<file path="config.mk">
export PLATFORM = ihp-sg13g2
export DESIGN_NAME = nubus_mstsched
export DESIGN_NICKNAME = d
export VERILOG_FILES = /design/src/rtl/nubus_mstsched.sv
export SDC_FILE = /design/constraint.sdc
export NUM_CORES = 1
export LEC_CHECK = 0
export BUFFER_PORTS_ARGS = -buffer_cell sg13g2_buf_4
export CAP_MARGIN = 40
export CORE_AREA = 18 18 211 214
export DETAILED_ROUTE_END_ITERATION = 12
export DIE_AREA = 0 0 229 232
export GPL_ROUTABILITY_DRIVEN = 0
export GPL_TIMING_DRIVEN = 1
export PLACE_DENSITY = 0.7
export RECOVER_POWER = 50
export REMOVE_ABC_BUFFERS = 1
export SLEW_MARGIN = 20
export SYNTH_ARGS = -nofsm -noshare
export SYNTH_HDL_FRONTEND = slang
export SYNTH_SLANG_ARGS = --single-unit
</file>
<file path="constraint.sdc">
create_clock -name nub_clk -period 4.5 [get_ports nub_clk]
set_clock_uncertainty 0.1 [all_clocks]
set_input_delay 0.45 -clock nub_clk [delete_from_list [all_inputs] [get_ports nub_clk]]
set_output_delay 0.45 -clock nub_clk [all_outputs]
set_load 0.05 [all_outputs]
</file>
<file path="src/rtl/nubus_mstsched.sv">
// Master-side request scheduler for the NuBus controller CPU port.
// Round-robin arbitration with lock hold, try-again retry and watchdog.
module nubus_mstsched #(
    parameter int NREQ      = 4,
    parameter int RETRY_MAX = 3,
    parameter int TMO_W     = 10
) (
    input  logic                nub_clk,
    input  logic                nub_reset,
    input  logic [NREQ-1:0]     req_valid,
    input  logic [NREQ*32-1:0]  req_addr,
    input  logic [NREQ*32-1:0]  req_wdata,
    input  logic [NREQ*4-1:0]   req_write,
    input  logic [NREQ-1:0]     req_lock,
    output logic [NREQ-1:0]     req_ready,
    output logic [31:0]         req_rdata,
    output logic [1:0]          req_err,
    output logic [NREQ-1:0]     grant,
    output logic                busy,
    output logic                cpu_valid,
    output logic [31:0]         cpu_addr,
    output logic [31:0]         cpu_wdata,
    output logic [3:0]          cpu_write,
    output logic                cpu_lock,
    output logic                cpu_eclr,
    input  logic                cpu_ready,
    input  logic [31:0]         cpu_rdata,
    input  logic [3:0]          cpu_errors
);

    localparam int PW = $clog2(NREQ);
    localparam int RW = (RETRY_MAX > 0) ? $clog2(RETRY_MAX + 1) : 1;

    typedef enum logic [1:0] {IDLE, ISSUE, STATUS, CLEAR} state_t;

    state_t            state_q, state_d;
    logic [PW-1:0]     ptr_q, ptr_d;
    logic [PW-1:0]     gidx_q, gidx_d;
    logic [NREQ-1:0]   grant_q, grant_d;
    logic [31:0]       addr_q, addr_d;
    logic [31:0]       wdata_q, wdata_d;
    logic [3:0]        write_q, write_d;
    logic              lock_q, lock_d;
    logic              cpu_valid_q, cpu_valid_d;
    logic              cpu_lock_q, cpu_lock_d;
    logic              cpu_eclr_q, cpu_eclr_d;
    logic [TMO_W-1:0]  wdt_q, wdt_d;
    logic [RW-1:0]     retry_q, retry_d;
    logic              reissue_q, reissue_d;
    logic [31:0]       rdata_q, rdata_d;
    logic [NREQ-1:0]   req_ready_q, req_ready_d;
    logic [31:0]       req_rdata_q, req_rdata_d;
    logic [1:0]        req_err_q, req_err_d;

    logic              pick_found;
    logic [PW-1:0]     pick_idx;
    logic              done;
    logic [1:0]        done_err;
    logic [PW-1:0]     ptr_nxt;

    // Round-robin search upward from ptr, wrapping modulo NREQ
    always_comb begin
        int j;
        pick_found = 1'b0;
        pick_idx   = '0;
        j          = 0;
        for (int k = 0; k < NREQ; k++) begin
            j = int'(ptr_q) + k;
            if (j >= NREQ) j = j - NREQ;
            if (!pick_found && req_valid[j]) begin
                pick_found = 1'b1;
                pick_idx   = PW'(j);
            end
        end
    end

    assign ptr_nxt = (gidx_q == PW'(NREQ - 1)) ? '0 : gidx_q + PW'(1);

    // Transfer sequencing: next state, captured request and completion
    always_comb begin
        state_d     = state_q;
        ptr_d       = ptr_q;
        gidx_d      = gidx_q;
        grant_d     = grant_q;
        addr_d      = addr_q;
        wdata_d     = wdata_q;
        write_d     = write_q;
        lock_d      = lock_q;
        cpu_valid_d = cpu_valid_q;
        cpu_lock_d  = cpu_lock_q;
        cpu_eclr_d  = 1'b0;
        wdt_d       = wdt_q;
        retry_d     = retry_q;
        reissue_d   = reissue_q;
        rdata_d     = rdata_q;
        req_ready_d = '0;
        req_rdata_d = '0;
        req_err_d   = '0;
        done        = 1'b0;
        done_err    = 2'b00;

        case (state_q)
            IDLE: begin
                if (pick_found) begin
                    state_d     = ISSUE;
                    gidx_d      = pick_idx;
                    grant_d     = '0;
                    grant_d[pick_idx] = 1'b1;
                    addr_d      = req_addr[32*int'(pick_idx) +: 32];
                    wdata_d     = req_wdata[32*int'(pick_idx) +: 32];
                    write_d     = req_write[4*int'(pick_idx) +: 4];
                    lock_d      = req_lock[pick_idx];
                    cpu_valid_d = 1'b1;
                    cpu_lock_d  = req_lock[pick_idx];
                    wdt_d       = '0;
                    retry_d     = '0;
                    reissue_d   = 1'b0;
                end
            end
            ISSUE: begin
                wdt_d = wdt_q + TMO_W'(1);
                if (cpu_ready) begin
                    rdata_d     = cpu_rdata;
                    cpu_valid_d = 1'b0;
                    cpu_lock_d  = 1'b0;
                    state_d     = STATUS;
                end else if (&wdt_q) begin
                    cpu_valid_d = 1'b0;
                    cpu_lock_d  = 1'b0;
                    cpu_eclr_d  = 1'b1;
                    state_d     = CLEAR;
                    done        = 1'b1;
                    done_err    = 2'b01;
                end
            end
            STATUS: begin
                state_d    = CLEAR;
                cpu_eclr_d = 1'b1;
                if (cpu_errors == 4'b0000) begin
                    state_d    = IDLE;
                    cpu_eclr_d = 1'b0;
                    grant_d    = '0;
                    done       = 1'b1;
                end else if (cpu_errors[0]) begin
                    done     = 1'b1;
                    done_err = 2'b01;
                end else if (cpu_errors[2] && (retry_q < RW'(RETRY_MAX))) begin
                    retry_d   = retry_q + RW'(1);
                    reissue_d = 1'b1;
                end else if (cpu_errors[2]) begin
                    done     = 1'b1;
                    done_err = 2'b11;
                end else begin
                    done     = 1'b1;
                    done_err = 2'b10;
                end
            end
            CLEAR: begin
                if (reissue_q) begin
                    state_d     = ISSUE;
                    reissue_d   = 1'b0;
                    cpu_valid_d = 1'b1;
                    cpu_lock_d  = lock_q;
                    wdt_d       = '0;
                end else begin
                    state_d = IDLE;
                    grant_d = '0;
                end
            end
            default: state_d = IDLE;
        endcase

        if (done) begin
            req_ready_d = grant_q;
            req_err_d   = done_err;
            req_rdata_d = (done_err == 2'b00) ? rdata_q : 32'h0;
            ptr_d       = lock_q ? gidx_q : ptr_nxt;
        end
    end

    // State and output registers
    always_ff @(posedge nub_clk or posedge nub_reset) begin
        if (nub_reset) begin
            state_q     <= IDLE;
            ptr_q       <= '0;
            gidx_q      <= '0;
            grant_q     <= '0;
            addr_q      <= '0;
            wdata_q     <= '0;
            write_q     <= '0;
            lock_q      <= 1'b0;
            cpu_valid_q <= 1'b0;
            cpu_lock_q  <= 1'b0;
            cpu_eclr_q  <= 1'b0;
            wdt_q       <= '0;
            retry_q     <= '0;
            reissue_q   <= 1'b0;
            rdata_q     <= '0;
            req_ready_q <= '0;
            req_rdata_q <= '0;
            req_err_q   <= '0;
        end else begin
            state_q     <= state_d;
            ptr_q       <= ptr_d;
            gidx_q      <= gidx_d;
            grant_q     <= grant_d;
            addr_q      <= addr_d;
            wdata_q     <= wdata_d;
            write_q     <= write_d;
            lock_q      <= lock_d;
            cpu_valid_q <= cpu_valid_d;
            cpu_lock_q  <= cpu_lock_d;
            cpu_eclr_q  <= cpu_eclr_d;
            wdt_q       <= wdt_d;
            retry_q     <= retry_d;
            reissue_q   <= reissue_d;
            rdata_q     <= rdata_d;
            req_ready_q <= req_ready_d;
            req_rdata_q <= req_rdata_d;
            req_err_q   <= req_err_d;
        end
    end

    assign req_ready = req_ready_q;
    assign req_rdata = req_rdata_q;
    assign req_err   = req_err_q;
    assign grant     = grant_q;
    assign busy      = (state_q != IDLE);
    assign cpu_valid = cpu_valid_q;
    assign cpu_addr  = addr_q;
    assign cpu_wdata = wdata_q;
    assign cpu_write = write_q;
    assign cpu_lock  = cpu_lock_q;
    assign cpu_eclr  = cpu_eclr_q;

endmodule

</file>
======== Word-level counts from Yosys, hierarchy flattened ========
Cells that the tools add are included.
storage, ports and cells
  output and inout bits ................... 114
  bits of input ports ..................... 319
  word-level logic and storage cells ...... 158
  register bits ........................... 165
operators by class
  add/sub/neg operators ................... 10
  mux-type cells .......................... 80
  equal/unequal tests ..................... 12
  reduce and logical (&&, ||, !) cells .... 24
  shifts and indexed selects .............. 3
  $lt $le $gt $ge ......................... 11
operators with widths
  cell                                                                           count
  128-bit by 8-bit variable part select with 32-bit output                       2
  32-bit 2-to-1 mux                                                              6
  32-bit by 4-bit less-than comparator with 1-bit output, second input constant  4
  2-bit 2-to-1 mux                                                               18
  1-bit 2-to-1 mux                                                               34
  10-bit case mux with 3 select lines                                            1
  10-bit 2-to-1 mux                                                              2
  4-bit 2-to-1 mux                                                               4
  16-bit by 5-bit variable part select with 4-bit output                         1
  2-bit inequality test, second input constant                                   7
  4-bit case mux with 3 select lines                                             1
  3-bit by 3-bit subtractor with 4-bit output, second input constant             3
  10-bit by 1-bit adder with 10-bit output, second input constant                1
  1-bit binary-select mux with 2-bit select                                      5
  10-bit AND reduction                                                           1
  5-bit AND reduction                                                            2
  3-bit >= comparator, second input constant                                     3
  1-bit case mux with 3 select lines                                             3
  2-bit case mux with 2 select lines                                             2
  2-bit case mux with 4 select lines                                             1
  4-bit AND reduction                                                            2
  2-bit by 2-bit adder with 3-bit output, second input constant                  2
  2-bit equality test, second input constant                                     3
  2-bit AND reduction                                                            3
  other kinds (18)                                                               29

======== Logic depth before layout (Yosys ltp) ========
Gate-level depths: netlist (run 1).
  depth in word-level cells ............... 21
  depth in mapped cells ................... 10
  depth with buffers taken out ............ 6

======== Worst setup path before layout (run 1) ========
Ideal clock, no wire load.
  path kind ............................... input -> register
  start point ............................. input port req_valid[0]
  end point ............................... register wdata_q[0], in the netlist cpu_wdata[0]
  setup time .............................. 126 ps
  stages on the path ...................... 8
  path slack .............................. 2919 ps
  data required time ...................... 4274 ps
  arrival ................................. 1355 ps
  buffers on the path ..................... 2
  cells stage by stage .................... a21oi_1 -> o21ai_1 -> a21o_1 -> buf_2 -> buf_1 -> mux2_1 -> a21oi_1 -> a22oi_1
on the way
  longest elaborated chain between the ends .. 14
  elaborated cells on any way between the ends .. 28
  those cells by class .................... 1 x shift; 20 x mux; 7 x reduce/logical
RTL lines
  element                                                                                          line  RTL
  start: declaration                                                                               10    input logic [NREQ-1:0] req_valid,
  1-bit binary-select mux with 2-bit select                                                        70    if (!pick_found && req_valid[j]) begin
  1-bit 2-to-1 mux (not written as such) (2 in a row)                                              70
  1-bit 2-to-1 mux                                                                                 70
  1-bit zero test                                                                                  70
  1-bit logical AND                                                                                70
  1-bit 2-to-1 mux                                                                                 70
  1-bit zero test                                                                                  70
  1-bit logical AND                                                                                70
  1-bit 2-to-1 mux                                                                                 70
  1-bit zero test                                                                                  70
  1-bit logical AND                                                                                70
  2-bit 2-to-1 mux or 1-bit 2-to-1 mux (tied branches)                                             70
  128-bit by 8-bit variable part select with 32-bit output or 2-bit AND reduction (tied branches)  n/a
  end signal: assignment                                                                           208   wdata_q <= wdata_d;
  end: declaration                                                                                 41    logic [31:0] wdata_q, wdata_d;
Several ways; a longest one is shown, not always the timed one. The select of a mux whose other input is x is not followed.
A chain may end at the register's enable or synchronous reset.

======== Final worst setup path (run 1) ========
  start point ............................. input port req_valid[2]
  end point ............................... register addr_q[26], in the netlist cpu_addr[26]
on the way
  longest elaborated chain between the ends .. 14
  elaborated cells on any way between the ends .. 28
  those cells by class .................... 1 x shift; 20 x mux; 7 x reduce/logical
RTL lines
  element                                                                                          line  RTL
  1-bit binary-select mux with 2-bit select                                                        70
  1-bit 2-to-1 mux (not written as such) (2 in a row)                                              70
  1-bit 2-to-1 mux                                                                                 70
  1-bit zero test                                                                                  70
  1-bit logical AND                                                                                70
  1-bit 2-to-1 mux                                                                                 70
  1-bit zero test                                                                                  70
  1-bit logical AND                                                                                70
  1-bit 2-to-1 mux                                                                                 70
  1-bit zero test                                                                                  70
  1-bit logical AND                                                                                70
  2-bit 2-to-1 mux or 1-bit 2-to-1 mux (tied branches)                                             70
  128-bit by 8-bit variable part select with 32-bit output or 2-bit AND reduction (tied branches)  n/a
  end signal: assignment                                                                           207   addr_q <= addr_d;
  end: declaration                                                                                 40    logic [31:0] addr_q, addr_d;
Several ways; a longest one is shown, not always the timed one. The select of a mux whose other input is x is not followed.

==> flow_metrics.py, run 1 <==
metrics = {
    "status": {
        "status": "complete, but fails checks",
        "violations": "max-fanout violations",
    },
    "worst_setup_path": {
        "start_kind": "primary input",
        "cpLargestDelayFamily": "buffers and inverters",
        "path_cells": "buf_1 > nor4_1 > nor2_1 > nand2_1 > buf_1 > buf_1 > buf_1 > buf_1 > buf_1 > a221oi_1 > a22oi_1",
        "crit_required_ns": 4.63,
        "critPathBufInv": 6,
        "critPathMaxStageDelay_ns": 0.40,
        "worstPathMaxFanout": 8,
        "crit_type": "in -> reg",
        "cpMaxStageDelayCell": "nor4_1",
        "crit_path_end_kind": "register",
        "worstPathArrival_ns": 2.39,
        "crit_path_frequent_cell": "buf_1",
    },
    "cells_and_area": {
        "fin_area_sq_um": 21800,
        "drive_gt1_share_pct": 28.2,
        "stdcell_count": 1307,
        "final-seq-area_sq_um": 8080,
        "nets": 1623,
        "n_fill_cell": 1981,
        "multi_input_area_sq_um": 5610,
        "diodes": 0,
        "synthToLayoutAreaGrowth_pct": 48.3,
    },
    "power": {
        "power-per-cell-area_nw_per_um2": 315,
        "leakagePower_nw": 1130,
        "peakVddDrop_v": 0.00679,
        "total_power_mw": 6.89,
    },
    "route": {
        "metal2Wirelength_mm": 23.5,
        "drt_iter0_markers": 350,
        "dr.pass1.iters": 4,
        "metal3_length_mm": 19.9,
        "antenna_left": 0,
        "drcViolationCount": 0,
        "wirelength_mm": 44.2,
        "wl_metal4_um": 792,
        "viasPerCell": 5.88,
        "wire_per_inst_um": 33.8,
        "num_vias": 7687,
    },
    "global_route": {
        "antenna_found_initial": 0,
        "grt_max_degree": 17,
        "grt_usage_pct": 10.8,
        "grt_pass1_wl_mm": 64.6,
        "grt_pass1_vias": 8297,
        "overflow": 0,
    },
    "synthesis": {
        "synth_seq_cells": 165,
        "synthesis.area_sq_um": 14700,
        "ys.flop_type": "dfrbpq_1",
        "synthTopCellsByCount": "dfrbpq_1, a22oi_1, mux2_1, inv_1, nand2_1",
        "netlist_instances": 782,
        "synth_area_leaders": "dfrbpq_1, mux2_1, a22oi_1",
        "synth_top_area_share_pct": 54.9,
        "synth.largest_area_cell": "dfrbpq_1",
        "yosys_warnings": 1,
        "yosysMostFrequentCell": "dfrbpq_1",
        "syn_area_per_cell_sq_um": 18.8,
        "synth_cell_types": 32,
        "seq_area_frac_synth_pct": 54.9,
    },
    "sta": {
        "period_needed_ns": 2.25,
        "fin_tns_setup_ns": 0,
        "finalSetupViolations": 0,
        "worst_pin_slew_ns": 0.710,
        "grt_setup_unrepaired": "no",
        "fmax_mhz": 444,
        "fin_crit_sh_pct": 50.1,
        "drv_fanout": 1,
        "finalMaxSlewViolations": 0,
        "hold_viol_final": 0,
        "slew_headroom_pct": 71.7,
    },
    "clocking": {
        "h-tree-depth": 5,
        "cts_setup_buffers": 0,
        "cts-hold-fix-buffers": 0,
        "cts.sinks": 165,
        "cts_tree": "built",
        "clkTransAtPathRegs_ns": 0.03,
        "cts_inserted_buffers": 49,
        "cts-root-buf": "buf_8",
        "clockBufferDepth": 3,
        "ctsResizeCount": 0,
        "insertion_delay_ns": 0.37,
    },
    "floorplan": {
        "tap-cell-count": 0,
        "io-pin-count": 433,
        "fp.dieArea_sq_um": 53100,
        "initial_utilization_pct": 39.7,
        "die_h_um": 232,
        "num_rows": 51,
        "die_w_um": 229,
        "coreArea_sq_um": 37100,
    },
    "placement": {
        "dp_hpwl_mm": 37.3,
        "dp_cells": 1253,
        "dpl-instance-area_sq_um": 21200,
        "port_buffers": 432,
    },
    "flow_run": {
        "maxCapViolCount": 0,
    },
    "min_path": {
        "min_path_type": "reg -> reg",
    },
}
## area by class of cell
type                       instances  share of cell area, %
multi-input combinational        473                   25.7
sequential                       165                   37.0
inverter                          82                   2.04
clock buffer                      49                   6.88
timing repair buffer             533                   28.3
clock inverter                     5                  0.125
## where the power goes
part / switching (mW) / internal, mW
sequential: 0.178 / 2.77
clock: 0.495 / 1.06
combinational: 1.53 / 0.846
total: 2.21 / 4.68
## logic make-up after synthesis
family / synth area share (%)
compound gates: 15.5
simple gates: 9.46
xor+xnor: 0.591
buf+inv: 6.95
mux: 12.6
flops: 54.9
## metrics by stage
step / hold slack, ns / util [%] / setup slack (ns)
after floorplan: 0.155 / - / 0.936
after global placement: 0.159 / 57.0 / 2.16
final: 0.159 / 58.9 / 2.25
after CTS: 0.128 / 61.2 / 2.42
after global routing: 0.126 / 58.9 / 2.02
after detailed placement: 0.162 / 57.0 / 2.11
## registers in the layout (all words and copies together) (netlist names)
name       cells
cpu_addr      32
cpu_eclr       1
cpu_lock       1
cpu_valid      1
cpu_wdata     32
cpu_write      4
gidx_q         2
grant          4
lock_q         1
ptr_q          2
rdata_q       32
reissue_q      1
req_err        2
req_rdata     32
req_ready      4
retry_q        2
state_q        2
wdt_q         10
## path summary, 6_finish.rpt
| path | start | to | slack (ns) | depth (start not counted) |
|---|---|---|---|---|
| max in group asynchronous | nub_reset | req_rdata[30] | 2.82 | 6 |
| min in group asynchronous | nub_reset | cpu_addr[29] | 0.48 | 2 |
| max reg2reg | ptr_q[1] | cpu_addr[9] | 2.44 | 7 |
| min | rdata_q[10] | req_rdata[10] | 0.16 | 1 |
| min reg2reg | rdata_q[10] | req_rdata[10] | 0.16 | 1 |
| max | req_valid[2] | cpu_addr[26] | 2.25 | 11 |
## routing by layer
| metal | share of wire, % | vias up | GRT usage, % |
|---|---|---|---|
| Metal5 | 0 | - | 0 |
| Metal4 | 1.8 | 0 | 0.145 |
| Metal3 | 45 | 122 | 17.4 |
| Metal2 | 53 | 3584 | 26.6 |
| Metal1 | - | 3981 | - |
## layout by cell type, fill, tap and decap left out, types with 2 or more instances in the layout
master,netlist,final
nor2_1,13,13
dfrbpq_1,165,165
a221oi_1,41,41
nor2b_1,5,5
buf_1,35,215
o21ai_1,23,23
nand4_1,3,3
or2_1,2,2
buf_8,5,33
a22oi_1,101,101
a21oi_1,36,36
inv_1,82,87
and3_1,3,3
nand3_1,13,13
buf_16,0,16
a21o_1,5,5
nand2b_1,6,7
nand2_1,65,65
xor2_1,5,5
mux2_1,100,100
nor4_1,1,2
and4_1,3,3
and2_1,39,39
buf_4,1,317
No activity file was read; power rests on OpenSTA's default activity.
==> run 2: changes to the inputs <==
==> constraint.sdc (replaced) <==
create_clock -name nub_clk -period 2.1 [get_ports nub_clk]
set_clock_uncertainty 0.1 [all_clocks]
set_input_delay 0.21 -clock nub_clk [delete_from_list [all_inputs] [get_ports nub_clk]]
set_output_delay 0.21 -clock nub_clk [all_outputs]
set_load 0.05 [all_outputs]
==> run 2 against run 1 <==
Compared with the run above: the run still ends with max-fanout violations unresolved; setup slack got worse by 2.1 ns; sequential power increased by 120%; routed wire length grew 7.9%; critical path type is now reg -> reg; critical endpoint is now cpu_wdata[17].
==> flow_metrics.py, run 2 (same netlist as run 1, synthesis figures left out) <==
metrics = {
    "status": {
        "status": "complete, but fails checks",
        "violations": "max-fanout violations",
    },
    "cells_and_area": {
        "synthToLayoutAreaGrowth_pct": 66.9,
        "stdcell_count": 1455,
        "n_fill_cell": 1714,
        "drive_gt1_share_pct": 30.4,
        "final_util_pct": 66.3,
        "mostFrequentLayoutCell": "buf_4",
        "fin_area_sq_um": 24600,
        "layout_common_cells": "buf_4, dfrbpq_1, buf_1",
        "diodes": 0,
        "nets": 1771,
    },
    "sta": {
        "worst_pin_slew_ns": 0.376,
        "finalSetupViolations": 0,
        "fmax_mhz": 505,
        "grt_setup_unrepaired": "no",
        "finalMaxSlewViolations": 0,
        "hold_viol_final": 0,
        "hold_ws_ns": 0.000923,
        "fin_crit_sh_pct": 94.4,
        "fin_tns_setup_ns": 0,
        "period_needed_ns": 1.98,
        "drv_fanout": 1,
        "slew_headroom_pct": 85.0,
    },
    "placement": {
        "dpl-instance-area_sq_um": 21300,
        "port_buffers": 432,
        "dp_hpwl_mm": 37.2,
        "dp_cells": 1267,
    },
    "power": {
        "seqPwrFrac_pct": 40.6,
        "p_int_mw": 10.8,
        "combPwrFrac_pct": 38.0,
        "peakVddDrop_v": 0.00940,
        "power-per-cell-area_nw_per_um2": 636,
        "p_sw_share_pct": 31.2,
        "p_sw_mw": 4.88,
        "clockPowerShare_pct": 21.4,
        "leakagePower_nw": 1040,
    },
    "route": {
        "num_vias": 8400,
        "top_layer": "Metal5",
        "wirelength_mm": 47.6,
        "drcViolationCount": 0,
        "dr.pass1.iters": 4,
        "drt_iter0_markers": 552,
        "viasPerCell": 5.77,
        "wire_per_inst_um": 32.7,
        "metal3_length_mm": 20.8,
        "metal2Wirelength_mm": 25.2,
        "antenna_left": 0,
        "wl_metal4_mm": 1.60,
    },
    "flow_run": {
        "maxCapViolCount": 0,
    },
    "clocking": {
        "cts_inserted_buffers": 49,
        "cts-root-buf": "buf_8",
        "clkTransAtPathRegs_ns": 0.03,
        "cts_tree": "built",
        "clockBufferDepth": 3,
        "insertion_delay_ns": 0.37,
        "h-tree-depth": 5,
        "cts.sinks": 165,
    },
    "worst_setup_path": {
        "worstPathMaxFanout": 8,
        "crit_path_end_kind": "register",
        "worstPathArrival_ns": 2.13,
        "start_kind": "register",
        "crit_required_ns": 2.24,
        "r2r_slack_ns": 0.12,
        "crit_type": "reg -> reg",
    },
    "min_path": {
        "min_path_type": "in -> reg",
    },
    "floorplan": {
        "fp.dieArea_sq_um": 53100,
        "die_w_um": 229,
        "tap-cell-count": 0,
        "die_h_um": 232,
        "num_rows": 51,
        "initial_utilization_pct": 39.7,
        "io-pin-count": 433,
        "coreArea_sq_um": 37100,
    },
    "global_route": {
        "grt_pass1_vias": 8800,
        "grt_usage_pct": 11.6,
        "grt_max_degree": 17,
        "antenna_found_initial": 0,
        "overflow": 0,
        "grt_pass1_wl_mm": 69.1,
    },
}
run 2: cell types whose count changed in the layout (fill, tap and decap cells not counted), sizes merged:
cell / delta
dlygate4sd3: +131
buf: +17
run 2: repair_timing:
action                                  4_1_cts  5_1_grt
endpoints found under the hold margin        80        9
gates resized for setup                       0        2
endpoints found under the setup margin        0       30
setup buffers                                 0        3
hold buffers                                118       13
run 2: worst paths after layout:
check,to,startpoint,cells past startpoint
hold reg to reg,req_rdata[19],rdata_q[19],1
min in group asynchronous,req_rdata[14],nub_reset,3
setup / recovery,cpu_wdata[17],ptr_q[1],10
setup reg to reg,cpu_wdata[17],ptr_q[1],10
max in group asynchronous,req_ready[1],nub_reset,5
hold / removal,cpu_wdata[23],req_wdata[87],3
run 2: power groups by stage:
stage	sequential (mW)	clock, mW	combinational [mW]
final	6.36	3.34	5.94
after global routing	6.45	3.52	6.39
after CTS	6.38	3.37	6.14
after detailed placement	6.41	0	5.72
after global placement	6.39	0	5.67
after floorplan	7.63	0	2.44
run 2: per-stage QoR:
step / power [mW] / setup WS (ns)
after detailed placement: 12.1 / 0.377
after floorplan: 10.1 / -1.22
after global placement: 12.1 / 0.411
after CTS: 15.9 / 0.0355
final: 15.6 / 0.118
after global routing: 16.4 / 0.0150
run 2: per-layer routing:
metal   up-vias  GRT usage, %
Metal1     4270             -
Metal2     3910          28.8
Metal3      217          18.0
Metal4        3         0.509
Metal5        -             0
run 2: cell type report:
cell class	count	area (sq um)	area share, %
clock inverter	5	27.2	0.111
sequential	165	8080	32.9
clock buffer	49	1500	6.12
inverter	82	446	1.82
multi-input combinational	473	5630	22.9
timing repair buffer	681	8900	36.2
run 2: critical path, stage by stage, from the launching register on:
cell	delay, ns
dfrbpq_1	0.21
inv_1	0.10
nand3_1	0.12
a21oi_1	0.12
buf_1	0.14
buf_2	0.14
buf_1	0.23
mux2_1	0.21
dlygate4sd3_1	0.38
nand2_1	0.05
a22oi_1	0.06
==> run 3: changes to the inputs <==
--- a/config.mk
+++ b/config.mk
@@ -8,6 +8,7 @@
 export BUFFER_PORTS_ARGS = -buffer_cell sg13g2_buf_4
 export CAP_MARGIN = 40
 export CORE_AREA = 18 18 211 214
+export CTS_BUF_LIST = sg13g2_buf_4
 export DETAILED_ROUTE_END_ITERATION = 12
 export DIE_AREA = 0 0 229 232
 export GPL_ROUTABILITY_DRIVEN = 0
==> constraint.sdc (replaced) <==
create_clock -name nub_clk -period 2.1 [get_ports nub_clk]
set_clock_uncertainty 0.1 [all_clocks]
set_input_delay 0 -clock nub_clk [delete_from_list [all_inputs] [get_ports nub_clk]]
set_output_delay 0 -clock nub_clk [all_outputs]
set_load 0.05 [all_outputs]
==> run 3 against run 2 <==
Compared with the run above: the run still ends with max-fanout violations unresolved; sequential power about the same; hold slack gained 0.063 ns; power fell by 4.5%; global-route usage up 1.6 points; flip-flop and latch count did not move; core utilization rose by 5.4 points; via count is 20% higher; setup slack got worse by 0.056 ns; count of clock-buffer cells in the layout unchanged; critical path type unchanged; critical endpoint is now cpu_wdata[14].
==> flow_metrics.py, run 3 (same netlist as run 1, synthesis figures left out) <==
metrics = {
    "status": {
        "status": "complete, but fails checks",
        "violations": "max-fanout violations",
    },
    "floorplan": {
        "coreArea_sq_um": 37100,
        "initial_utilization_pct": 39.7,
        "fp.dieArea_sq_um": 53100,
        "io-pin-count": 433,
        "die_w_um": 229,
        "num_rows": 51,
        "die_h_um": 232,
        "tap-cell-count": 0,
    },
    "cells_and_area": {
        "multi_input_area_sq_um": 5640,
        "layout_common_cells": "buf_4, dlygate4sd3_1, buf_1",
        "drive_gt1_share_pct": 23.9,
        "mostFrequentLayoutCell": "buf_4",
        "synthToLayoutAreaGrowth_pct": 80.6,
        "n_fill_cell": 1489,
        "nets": 1965,
        "final-seq-area_sq_um": 8080,
        "diodes": 0,
    },
    "sta": {
        "finalMaxSlewViolations": 0,
        "slew_headroom_pct": 85.2,
        "period_needed_ns": 2.04,
        "fmax_mhz": 491,
        "drv_fanout": 1,
        "hold_viol_final": 0,
        "worst_pin_slew_ns": 0.370,
        "finalSetupViolations": 0,
        "fin_ws_ns": 0.0620,
        "fin_crit_sh_pct": 97.0,
    },
    "power": {
        "clockPowerShare_pct": 11.3,
        "power-per-cell-area_nw_per_um2": 561,
        "p_sw_share_pct": 33.9,
        "p_sw_mw": 5.06,
        "p_int_mw": 9.87,
        "combPwrFrac_pct": 46.1,
        "peakVddDrop_v": 0.0195,
        "total_power_mw": 14.9,
        "seqPwrFrac_pct": 42.6,
        "leakagePower_nw": 967,
    },
    "clocking": {
        "cts_tree": "built",
        "clkTransAtPathRegs_ns": 0.05,
        "insertion_delay_ns": 0.39,
        "h-tree-depth": 5,
        "clockBufferDepth": 3,
        "cts.sinks": 165,
        "cts_inserted_buffers": 49,
        "cts-root-buf": "buf_4",
    },
    "global_route": {
        "grt_max_degree": 17,
        "grt_pass1_vias": 9798,
        "grt_pass1_wl_mm": 78.8,
        "overflow": 0,
        "grt_usage_pct": 13.2,
        "antenna_found_initial": 0,
    },
    "worst_setup_path": {
        "rr_endpoint": "cpu_wdata[14]",
        "crit_type": "reg -> reg",
        "crit_required_ns": 2.26,
        "path_cells": "inv_1 > a21o_1 > a221oi_1 > buf_2 > buf_1 > buf_1 > a22oi_1 > dlygate4sd3_1 > a22oi_1",
        "worstPathArrival_ns": 2.19,
        "r2r_slack_ns": 0.06,
        "worstReg2RegStart": "ptr_q[1]",
        "critPathMaxStageDelay_ns": 0.41,
        "cpMaxStageDelayCell": "dlygate4sd3_1",
        "r2r_cells": 9,
        "start_kind": "register",
        "crit_path_end_kind": "register",
        "worstPathMaxFanout": 8,
    },
    "min_path": {
        "holdPathStages": 6,
        "min_path_type": "in -> reg",
        "worstHoldEndpoint": "reissue_q",
        "min-delay-start": "req_valid[1]",
    },
    "route": {
        "wl_metal4_mm": 4.44,
        "dr.pass1.iters": 5,
        "viasPerCell": 6.09,
        "drt_iter0_markers": 887,
        "drcViolationCount": 0,
        "wire_per_inst_um": 35.4,
        "antenna_left": 0,
        "metal3_length_mm": 23.3,
        "metal2Wirelength_mm": 30.6,
        "wirelength_mm": 58.4,
        "top_layer": "Metal5",
        "num_vias": 10045,
    },
    "placement": {
        "port_buffers": 432,
        "dp_hpwl_mm": 37.2,
        "place_ws_ns": 0.449,
    },
    "flow_run": {
        "maxCapViolCount": 0,
    },
}
==> run 3: timing repair <==
| action | CTS | global route |
|---|---|---|
| hold endpoints to repair | 119 | 29 |
| resized for setup | 0 | 6 |
| endpoints found under the setup margin | 0 | 47 |
| hold buffers | 266 | 57 |
| setup buffers | 0 | 4 |
==> run 3: through the flow <==
| step | util, % | hold WS [ns] | setup TNS [ns] | instances | instance area (sq um) |
|---|---|---|---|---|---|
| 4_1_cts | 71.3 | -0.188 | 0 | 1588 | 26500 |
| 5_1_grt | 71.7 | 0.0308 | -0.0922 | 1649 | 26600 |
| 3_5_place_dp | 57.6 | 0.0948 | 0 | 1268 | 21400 |
| 6_report | 71.7 | 0.0636 | 0 | 1649 | 26600 |
| 3_3_place_gp | 57.6 | 0.0948 | 0 | 1268 | 21400 |
| 2_1_floorplan | - | 0.0314 | -244.51 | 720 | 14200 |
==> run 3: worst max-delay path: cells and delay by family, from the launching register on <==
kind / cells / cell delay (ns)
DFF: 1 / 0.22
AOI/OAI and AO/OA: 4 / 0.50
buffers and inverters: 5 / 1.09
==> run 3: routing by layer <==
| metal | track usage [%] | vias up |
|---|---|---|
| Metal5 | 0 | - |
| Metal4 | 0.694 | 2 |
| Metal3 | 19.3 | 540 |
| Metal2 | 34.1 | 4842 |
| Metal1 | - | 4661 |
==> run 3: area by class of cell <==
type,instances,area share [%]
clock buffers,49,2.67
inverters,82,1.68
flip-flops and latches,165,30.4
clock inverters,5,0.102
multi-input cells,473,21.2
repair buffers,875,44.0
==> run 3: worst max path at each step <==
stage / from / endpoint / slack, ns / cells after the start
floorplan: ptr_q[1] / cpu_addr[11] / -1.07 / 5
global placement: state_q[0] / req_rdata[5] / 0.53 / 9
detailed placement: ptr_q[1] / cpu_wdata[12] / 0.45 / 8
CTS: ptr_q[1] / cpu_wdata[12] / 0.09 / 9
global route: ptr_q[1] / cpu_addr[0] / -0.03 / 10
finish: ptr_q[1] / cpu_wdata[14] / 0.06 / 9
==> run 3: power by group through the flow <==
| stage | Clock [mW] | Sequential (mW) | Combinational, mW |
|---|---|---|---|
| 2_1_floorplan | 0 | 7.63 | 2.44 |
| 4_1_cts | 1.68 | 6.37 | 6.86 |
| 5_1_grt | 1.82 | 6.44 | 7.30 |
| 6_report | 1.68 | 6.36 | 6.89 |
| 3_5_place_dp | 0 | 6.42 | 5.74 |
| 3_3_place_gp | 0 | 6.39 | 5.71 |
